## config.mk

```make
export PLATFORM = asap7
export DESIGN_NAME = ama_riscv_dmem_fill_ctrl
export DESIGN_NICKNAME = d
export VERILOG_FILES = /design/src/rtl/ama_riscv_dmem_fill_ctrl.sv
export SDC_FILE = /design/constraint.sdc
export NUM_CORES = 1
export LEC_CHECK = 0
export ABC_AREA = 1
export CAP_MARGIN = 25
export CORE_MARGIN = 0.5
export CORE_UTILIZATION = 40
export CORNER = TC
export DETAILED_ROUTE_END_ITERATION = 7
export DONT_BUFFER_PORTS = 1
export GPL_ROUTABILITY_DRIVEN = 1
export SLEW_MARGIN = 20
export SYNTH_ARGS = -nofsm -noshare
export SYNTH_HDL_FRONTEND = slang
export SYNTH_SLANG_ARGS = --single-unit
```

## constraint.sdc

```tcl
# times in ps, capacitances in fF
create_clock -name clk -period 1555 [get_ports clk]
set_input_delay 311 -clock clk [delete_from_list [all_inputs] [get_ports clk]]
set_output_delay 311 -clock clk [all_outputs]
set_load 5 [all_outputs]
```

## src/rtl/ama_riscv_dmem_fill_ctrl.sv

```systemverilog
// D$ line fill controller: accepts one miss, optionally writes back the dirty victim,
// reads the line with a bounded response timeout and hands the fill back to the D$.
module ama_riscv_dmem_fill_ctrl #(
    parameter int unsigned LINE_ADDR_W = 14,
    parameter int unsigned LINE_W      = 128,
    parameter int unsigned TIMEOUT_CYC = 64
) (
    input  logic                   clk,
    input  logic                   rst,
    // D$ miss request
    input  logic                   miss_valid,
    output logic                   miss_ready,
    input  logic [LINE_ADDR_W-1:0] miss_addr,
    input  logic                   miss_dirty,
    input  logic [LINE_ADDR_W-1:0] evict_addr,
    input  logic [LINE_W-1:0]      evict_data,
    // fill return
    output logic                   fill_valid,
    input  logic                   fill_ready,
    output logic [LINE_W-1:0]      fill_data,
    output logic [LINE_ADDR_W-1:0] fill_addr,
    output logic                   fill_err,
    // memory read request
    output logic                   req_dmem_r_valid,
    input  logic                   req_dmem_r_ready,
    output logic [LINE_ADDR_W-1:0] req_dmem_r_data,
    // memory write request
    output logic                   req_dmem_w_valid,
    input  logic                   req_dmem_w_ready,
    output logic [LINE_ADDR_W-1:0] req_dmem_w_addr,
    output logic [LINE_W-1:0]      req_dmem_w_wdata,
    // memory read response
    input  logic                   rsp_dmem_valid,
    input  logic [LINE_W-1:0]      rsp_dmem_data,
    // statistics
    output logic [31:0]            cnt_fill,
    output logic [31:0]            cnt_wb
);

    localparam int unsigned TmoW = $clog2(TIMEOUT_CYC);
    // Counter reaches TIMEOUT_CYC-1 on the edge that leaves RD_WAIT.
    localparam logic [TmoW-1:0] TmoHit = TmoW'(TIMEOUT_CYC - 2);

    typedef enum logic [2:0] {StIdle, StWb, StRdReq, StRdWait, StResp} state_t;

    state_t                 state_q, state_d;
    logic [LINE_ADDR_W-1:0] miss_addr_q;
    logic [LINE_ADDR_W-1:0] evict_addr_q;
    logic [LINE_W-1:0]      evict_data_q;
    logic [LINE_W-1:0]      fill_data_q;
    logic                   fill_err_q;
    logic [TmoW-1:0]        tmo_cnt_q;
    logic [31:0]            cnt_fill_q;
    logic [31:0]            cnt_wb_q;

    logic miss_acc, wb_acc, rd_acc, fill_acc, tmo_hit;

    assign miss_acc = miss_valid && miss_ready;
    assign wb_acc   = req_dmem_w_valid && req_dmem_w_ready;
    assign rd_acc   = req_dmem_r_valid && req_dmem_r_ready;
    assign fill_acc = fill_valid && fill_ready;
    assign tmo_hit  = (tmo_cnt_q == TmoHit);

    always_ff @(posedge clk or posedge rst) begin
        if (rst) begin
            state_q <= StIdle;
        end else begin
            state_q <= state_d;
        end
    end

    always_comb begin
        state_d = state_q;
        unique case (state_q)
            StIdle:   if (miss_valid) state_d = miss_dirty ? StWb : StRdReq;
            StWb:     if (req_dmem_w_ready) state_d = StRdReq;
            StRdReq:  if (req_dmem_r_ready) state_d = StRdWait;
            StRdWait: if (rsp_dmem_valid || tmo_hit) state_d = StResp;
            StResp:   if (fill_ready) state_d = StIdle;
            default:  state_d = StIdle;
        endcase
    end

    // Request exclusivity follows directly from the one-state-per-request decode.
    always_comb begin
        miss_ready       = 1'b0;
        req_dmem_w_valid = 1'b0;
        req_dmem_r_valid = 1'b0;
        fill_valid       = 1'b0;
        unique case (state_q)
            StIdle:   miss_ready       = 1'b1;
            StWb:     req_dmem_w_valid = 1'b1;
            StRdReq:  req_dmem_r_valid = 1'b1;
            StRdWait: ;
            StResp:   fill_valid       = 1'b1;
            default:  ;
        endcase
    end

    always_ff @(posedge clk or posedge rst) begin
        if (rst) begin
            miss_addr_q  <= '0;
            evict_addr_q <= '0;
            evict_data_q <= '0;
            fill_data_q  <= '0;
            fill_err_q   <= 1'b0;
            tmo_cnt_q    <= '0;
            cnt_fill_q   <= '0;
            cnt_wb_q     <= '0;
        end else begin
            if (miss_acc) begin
                miss_addr_q  <= miss_addr;
                evict_addr_q <= evict_addr;
                evict_data_q <= evict_data;
            end
            if (wb_acc) begin
                cnt_wb_q <= cnt_wb_q + 32'd1;
            end
            if (rd_acc) begin
                tmo_cnt_q <= '0;
            end else if (state_q == StRdWait && !rsp_dmem_valid) begin
                tmo_cnt_q <= tmo_cnt_q + TmoW'(1);
            end
            // A response in the terminal-count cycle takes priority over the timeout.
            if (state_q == StRdWait) begin
                if (rsp_dmem_valid) begin
                    fill_data_q <= rsp_dmem_data;
                    fill_err_q  <= 1'b0;
                end else if (tmo_hit) begin
                    fill_data_q <= '0;
                    fill_err_q  <= 1'b1;
                end
            end
            if (fill_acc) begin
                cnt_fill_q <= cnt_fill_q + 32'd1;
            end
        end
    end

    assign req_dmem_r_data  = miss_addr_q;
    assign req_dmem_w_addr  = evict_addr_q;
    assign req_dmem_w_wdata = evict_data_q;
    assign fill_data        = fill_data_q;
    assign fill_addr        = miss_addr_q;
    assign fill_err         = fill_err_q;
    assign cnt_fill         = cnt_fill_q;
    assign cnt_wb           = cnt_wb_q;

`ifndef SYNTHESIS
    always @(posedge clk) begin
        if (!rst) begin
            assert (!(req_dmem_r_valid && req_dmem_w_valid))
                else $error("read and write requests issued in the same cycle");
            if (rsp_dmem_valid && state_q != StRdWait) begin
                $warning("stray rsp_dmem ignored in state %s", state_q.name());
            end
        end
    end
`endif

endmodule

```

==> impl_summary.md, run 1 <==
Floorplan
In this run the count of I/O pins placed on the die edge is about 660. The die covers between 600 and 700 um^2. The core box area is 635 um^2. The die is ~26 um tall. The initial standard-cell utilization of the core is around two fifths. The floorplan step set the die width to between 20 and 30 um.

In this run the core area contains between 90 and 100 standard-cell rows.

Layout
The repair_antennas step left the layout with diodes totalling 0. Relative to the synthesized area, the layout overhead comes to 10.1%. The summed area of non-filler cells in the final layout is 282 um^2. The number of nets in the final layout is about 2400.

The fraction of layout instances using a drive strength above 1 is 7.00%. The post-route non-filler standard cell count is between 2000 and 2500. The number of fill cells in the layout is 3149.

Synth
The synthesized netlist occupies a cell area of roughly 260 um^2. After synthesis, the share of flip-flops with an asynchronous set or reset is 100%. In this run the biggest area consumer among cell types represents between 50% and 60% of the synthesized area. The number of instances in the synthesized netlist is 1772.

For this run, the leading register cell type out of synthesis is DFFASRHQNx1_ASAP7_75t_R. By instance count, the leading cell after synthesis is INVx1_ASAP7_75t_R. The count of state elements after synthesis is approximately 360. The mean post-synth cell area is about 0.14 um^2. The number of distinct standard cells referenced by the synthesized netlist is 26. After synthesis, the cell types taking the most area are DFFASRHQNx1_ASAP7_75t_R, OAI22x1_ASAP7_75t_R, NAND2x1_ASAP7_75t_R. The count of synthesis-stage warnings from yosys is 1. In the synthesized netlist, the cells that appear most often are INVx1_ASAP7_75t_R, DFFASRHQNx1_ASAP7_75t_R, NAND2x1_ASAP7_75t_R. The cell type with the highest aggregate area in the netlist is DFFASRHQNx1_ASAP7_75t_R.

Sequential cells were found to cover about 53% of the synthesized design area.

Routing
The iteration count of the initial detailed-routing pass is 4. Summed over all layers, the routed wires come to about 6 mm. The count of nets left with antenna violations once routing finished came out at 0. The total via count in the routed design is 16585.

The number of DRC violations after detailed routing is 0. After detailed routing, the number of vias per cell comes to between 7 and 8. The average wire per standard cell is 2.59 um.

For this block, the initial DRC count from the detailed router was 400.

Timing
The max-slew violation count is 0. The time the final worst path needs with I/O delays and setup is 610 ps. Derived from the worst setup path, the maximum achievable clock frequency is around 1600 MHz. Clock skew on the completed layout was measured at approximately 13 ps. Setup repair after global routing left no endpoint under its margin. For the pin with the worst max-slew slack, the measured transition is 228 ps. The number of hold violations in the final report is 0. Measured against its own limit, the worst slew margin works out to just under 30%. The final setup TNS is 0 ps. The tightest hold path in the finished design has a slack of between 50 and 60 ps.

The period utilization is between 30% and 40%. The number of setup violations in the final report is 0.

Clock network
Counting along the longest clock path gives a buffer depth of 3. The post-CTS setup repair buffer count is 0. TritonCTS built the clock tree.

The clock input transition at the sequential cells of the worst setup and hold paths is roughly 17 ps. The count of hold buffers inserted by post-cts repair is 0. The number of clock buffers added by TritonCTS is 22. After clock tree synthesis, the repair step resized 0 gates. The clock latency on the worst-skew pair is about 97 ps. The number of clock sinks is 358.

In this run the number of H-tree levels came out at 1. The buffer cell driving the clock tree root is BUFx8_ASAP7_75t_R.

Global routing
The wire length of the first global-routing pass is 8.93 mm. The number of global-route vias before repair is approximately 15000. Global routing finished with a remaining overflow of 0. Global routing used 9.98% of the available tracks across all layers.

Entering global routing, the biggest net connects between 150 and 200 pins.

Critical path
The kind of critical path is register to primary output. In this run the critical register-to-register path is launched from state_q[2]. At the worst endpoint, the arrival time is around 300 ps. The worst setup path is captured at a primary output. The first element of the critical path is state_q[0]. Setup slack on the worst reg-to-reg path comes out at approximately 1000 ps. In this run the worst path has a maximum fanout of 7. The sort of element at the start of the critical path is a register. The data required time of the worst path is ~1200 ps.

Placed design
The placed instance count is approximately 2300. Once placement finished, the instance area stood at ~270 um^2. The number of buffer cells added on primary ports is 0. Once detailed placement completed, the half-perimeter wirelength came to 4.43 mm.

Routability-driven placement finished with a final weighted congestion of between 0.5 and 0.6.

Power and ir drop
The worst-case IR drop observed on VDD is 1.24 mV. For this design the ratio of total power to cell area is approximately 4300 nW/um^2. The design draws 1.22 mW. The total leakage power is 172 nW.

Run
Across the run, the number of max-cap violations was 0.

Worst hold path
The worst hold-check path type is register to register. The worst hold path startpoint is fill_data[43].

Run status
The run finished with clean final reports.
-- path summary, 6_finish.rpt --
check	to	cells past startpoint
max	miss_ready	2
min	fill_data[43]	1
min in group asynchronous	cnt_wb[17]	1
min reg2reg	fill_data[43]	1
max in group asynchronous	fill_data[91]	3
max reg2reg	req_dmem_w_wdata[1]	8
-- sequential cells by signal, summed over array words and instances (netlist names) --
register	cells
tmo_cnt_q	6
cnt_fill	32
req_dmem_w_wdata	128
req_dmem_w_addr	14
fill_data	128
cnt_wb	32
state_q	3
fill_err	1
fill_addr	14
-- cell families (layout without fill, tap and decap cells) --
kind of cell,after synthesis,after routing,share of synthesized area (%)
compound gates,315,315,13.9
xor+xnor,53,53,3.31
other cells,1,358,0.0171
buf+inv,497,440,9.95
flops,358,358,52.9
simple gates,548,548,19.9
-- layer usage --
layer | part of all wire, % | wire, um | global-route usage (%)
M7 | 0.017 | 1 | 0
M6 | 0 | 0 | 0
M5 | 9.8 | 586 | 5.19
M4 | 15 | 899 | 5.81
M3 | 43 | 2570 | 17.7
M2 | 32 | 1920 | 21.3
-- power breakdown --
part           total (mW)  internal [mW]  switching [mW]
clock network       0.213          0.113          0.0998
registers           0.463          0.398          0.0652
logic               0.547          0.136           0.411
total                1.22          0.647           0.576
-- area by class of cell --
class | instances | area (um^2) | share of cell area (%)
clock inverters | 7 | 0.700 | 0.248
repair buffers | 18 | 3.27 | 1.16
tie cells | 358 | 15.7 | 5.54
clock buffers | 30 | 8.18 | 2.90
flip-flops and latches | 358 | 136 | 48.0
well taps | 233 | 6.79 | 2.41
multi-input cells | 916 | 95.3 | 33.7
inverters | 385 | 16.9 | 5.99
-- cells in the final DEF (no fill, tap or decap), types with 6 or more instances in the layout --
master and instances:
AND2x2_ASAP7_75t_R 14, TIEHIx1_ASAP7_75t_R 358, NAND2x1_ASAP7_75t_R 205, OAI22x1_ASAP7_75t_R 129
DFFASRHQNx1_ASAP7_75t_R 358, AOI21x1_ASAP7_75t_R 9, NOR3x1_ASAP7_75t_R 11, BUFx3_ASAP7_75t_R 6
XOR2x2_ASAP7_75t_R 53, NOR2x1_ASAP7_75t_R 123, OA21x2_ASAP7_75t_R 9, BUFx6f_ASAP7_75t_R 6
NAND3x1_ASAP7_75t_R 18, AO21x1_ASAP7_75t_R 162, AND3x1_ASAP7_75t_R 162, BUFx16f_ASAP7_75t_R 23
INVx1_ASAP7_75t_R 383
-- metrics by stage --
stage	setup slack (ps)	util [%]
floorplan	249	-
global placement	880	42.8
detailed placement	947	42.9
CTS	935	44.3
global route	927	44.5
finish	945	44.5
-- worst max-delay path, stage by stage (launching register included) --
cell	delay [ps]
DFFASRHQNx1_ASAP7_75t_R	101
NAND2x2_ASAP7_75t_R	55
NOR2x2_ASAP7_75t_R	44
Power figures use the tool's default switching activity.
==> run 2, diff against run 1 <==
- clock period: 1555 -> 525 ps (I/O delays scaled with it)
==> run 2 against run 1 <==
Clock skew is 2.3 ps lower. Sequential power rose to 3.0 times the previous value. Flip-flop and latch count unchanged. Non-clock buffer count up 9. Global-route usage rose by 0.10 points. Clock power rose to 2.8 times the previous value. Sequential share of layout area decreased by 0.14 points. Cell area is 0.29% higher. Combinational power grew to 2.9 times the previous value. Clock-buffer cell count fell by 2. Largest power group unchanged.
==> impl_summary.md, run 2 (synthesized netlist as in run 1, its figures left out) <==
Timing
Setup repair after global routing left no endpoint under its margin. The max-slew violation count is 0. The worst clock skew on the final layout is about 10 ps. Timing would allow up to 2060 MHz. The number of hold violations in the final report is 0. The number of setup violations in the final report is 0. The relative max-transition margin is a little under 6%. The period utilization is between 90 and 100%. The time the final worst path needs with I/O delays and setup is 486 ps.

The slew at the pin closest to its max-slew limit is around 300 ps. The final setup TNS is 0 ps.

Power and ir drop
The total design power is about 3.6 mW. In this run the power density over the cells is 12600 nW/um^2. VDD sags by at most about 4 mV. The total leakage power is 172 nW.

Critical path
The critical path is of the register to primary output type. The worst setup path is captured at a primary output. The arrival time reported for the critical path endpoint is around 380 ps. The highest net fanout along the worst path is 84. For the worst setup path, the data required time is around 420 ps. The sort of element at the start of the critical path is a register.

Global routing
The number of global-route vias before repair is 15276. The total congestion overflow is 0. Entering global routing, the biggest net connects around 160 pins.

The wire length of the first global-routing pass is roughly 9.0 mm. The combined global-route utilization of all metal layers is approximately 10%.

Run status
The run finished with clean final reports.

Routing
The total via count in the routed design is around 16000. Summed over all nets, wire length on M3 after detailed routing comes to ~2.6 mm. The sum of routed wire segments on M2 is around 1.9 mm. In this run, the number of DRC markers left after iteration 0 of detailed routing was approximately 420.

Dividing the detail-routed via count by the number of cells gives around 7.1. The residual antenna-violating net count after detailed routing is 0. The number of DRC violations after detailed routing is 0.

The routed design has roughly 6 mm of wire. For this run, the detailed router's first-pass iteration total came to 4. After detailed routing, the average wire length per cell comes to approximately 2.6 um. After detailed routing, the M4 layer carries just under 1 mm of wire.

Layout
For this run, the post-layout net count is 2359. The number of diodes is 0. The layout-stage area growth over the synthesis result is 10.4%. The number of fill cells in the layout is about 3200. The library cells used most frequently in the layout, excluding fill and tap cells, are INVx1_ASAP7_75t_R, DFFASRHQNx1_ASAP7_75t_R, TIEHIx1_ASAP7_75t_R. The fraction of layout instances using a drive strength above 1 is under 10%. The storage element area is between 100 and 150 um^2. The area taken by multi-input logic gates is around 95 um^2. The final core area utilization is between 40% and 50%. The most common cell after layout, fill and taps aside is INVx1_ASAP7_75t_R.

Clock network
The clock latency on the worst-skew pair is 93 ps. The clock input transition at the sequential cells of the worst setup and hold paths is around 17 ps. The root buffer cell chosen for the clock tree is BUFx8_ASAP7_75t_R. The number of clock sinks is ~360.

The CTS tree is done. Buffers inserted during clock tree synthesis total 21. The number of buffers on the longest clock path is 3. In this run, post-CTS hold repair placed 0 buffers. Buffers added to address setup during post-CTS repair amount to 0. The number of gates resized after CTS was 0. In this run the number of H-tree levels came out at 1.

Floorplan
The placement row count is between 90 and 100. The floorplan step defined a die boundary enclosing between 600 and 700 um^2. The width of the chip is 26.3 um. The core box area is ~630 um^2. Once the floorplan was initialized, standard cells occupied about two fifths of the core.

The die span in y is between 20 and 30 um. Pin placement for this block handled approximately 660 I/O pins.

Worst hold path
The worst hold-check path type is input port to asynchronous set/reset pin.

Placed design
At the end of routability-driven placement, the weighted congestion stood at a little under 0.6. The half-perimeter wire length of the detailed placement result is between 4 and 5 mm. In this run the tool buffered the top-level ports with 0 buffer cells.

Run
The tool flagged a number of max-cap violations equal to 0.
==> run 2: cell types whose count changed in the layout (fill, tap and decap cells not counted), sizes merged <==
| cell | delta |
|---|---|
| CKINVDC | +1 |
| BUF | +7 |
| INV | +1 |
==> run 2: final timing paths <==
| check | slack, ps | cells after the start | to | start |
|---|---|---|---|---|
| worst min-delay path | 7 | 1 | fill_data[78] | rst |
| worst min register to register | 55 | 1 | fill_data[58] | fill_data[58] |
| min in group clk | 15 | 2 | fill_data[115] | rsp_dmem_data[115] |
| worst max register to register | 101 | 6 | fill_addr[7] | state_q[2] |
| worst max-delay path | 39 | 3 | miss_ready | state_q[0] |
| max in group asynchronous | 351 | 2 | req_dmem_w_wdata[66] | rst |
==> run 2: metal layers <==
layer	track usage, %	vias to the layer above
M4	6.54	501
M6	0	0
M5	4.91	2
M2	21.2	8847
M7	0	-
M1	-	5704
M3	17.8	1359
==> run 2: stage by stage <==
stage | setup WS [ps] | hold WS [ps] | cell area (um^2) | std cells
after global placement | 150 | 55.4 | 273 | 2273
after detailed placement | 144 | 55.6 | 273 | 2274
after floorplan | 98.5 | 54.0 | 272 | 2129
final | 38.8 | 6.65 | 283 | 2314
after CTS | 39.4 | 6.17 | 282 | 2311
after global routing | 39.9 | 0.742 | 283 | 2314
==> run 2: area by class of cell <==
| type | instances | share of cell area [%] |
|---|---|---|
| Tap cell | 233 | 2.40 |
| Sequential cell | 358 | 47.9 |
| Multi-Input combinational cell | 916 | 33.6 |
| Inverter | 385 | 6.01 |
| Tie cell | 358 | 5.53 |
| Clock buffer | 28 | 2.64 |
| Clock inverter | 9 | 0.371 |
| Timing Repair Buffer | 27 | 1.53 |
==> run 2: power by group <==
| group | total, mW | switching (mW) | internal [mW] |
|---|---|---|---|
| sequential | 1.37 | 0.190 | 1.18 |
| combinational | 1.61 | 1.22 | 0.392 |
| clock | 0.598 | 0.291 | 0.307 |
| total | 3.58 | 1.70 | 1.88 |
==> run 2: critical path, cell delays in order, from the launching register on <==
cell,delay (ps)
DFFASRHQNx1_ASAP7_75t_R,101
NAND2x2_ASAP7_75t_R,55
NOR2x2_ASAP7_75t_R,36
BUFx10_ASAP7_75t_R,38
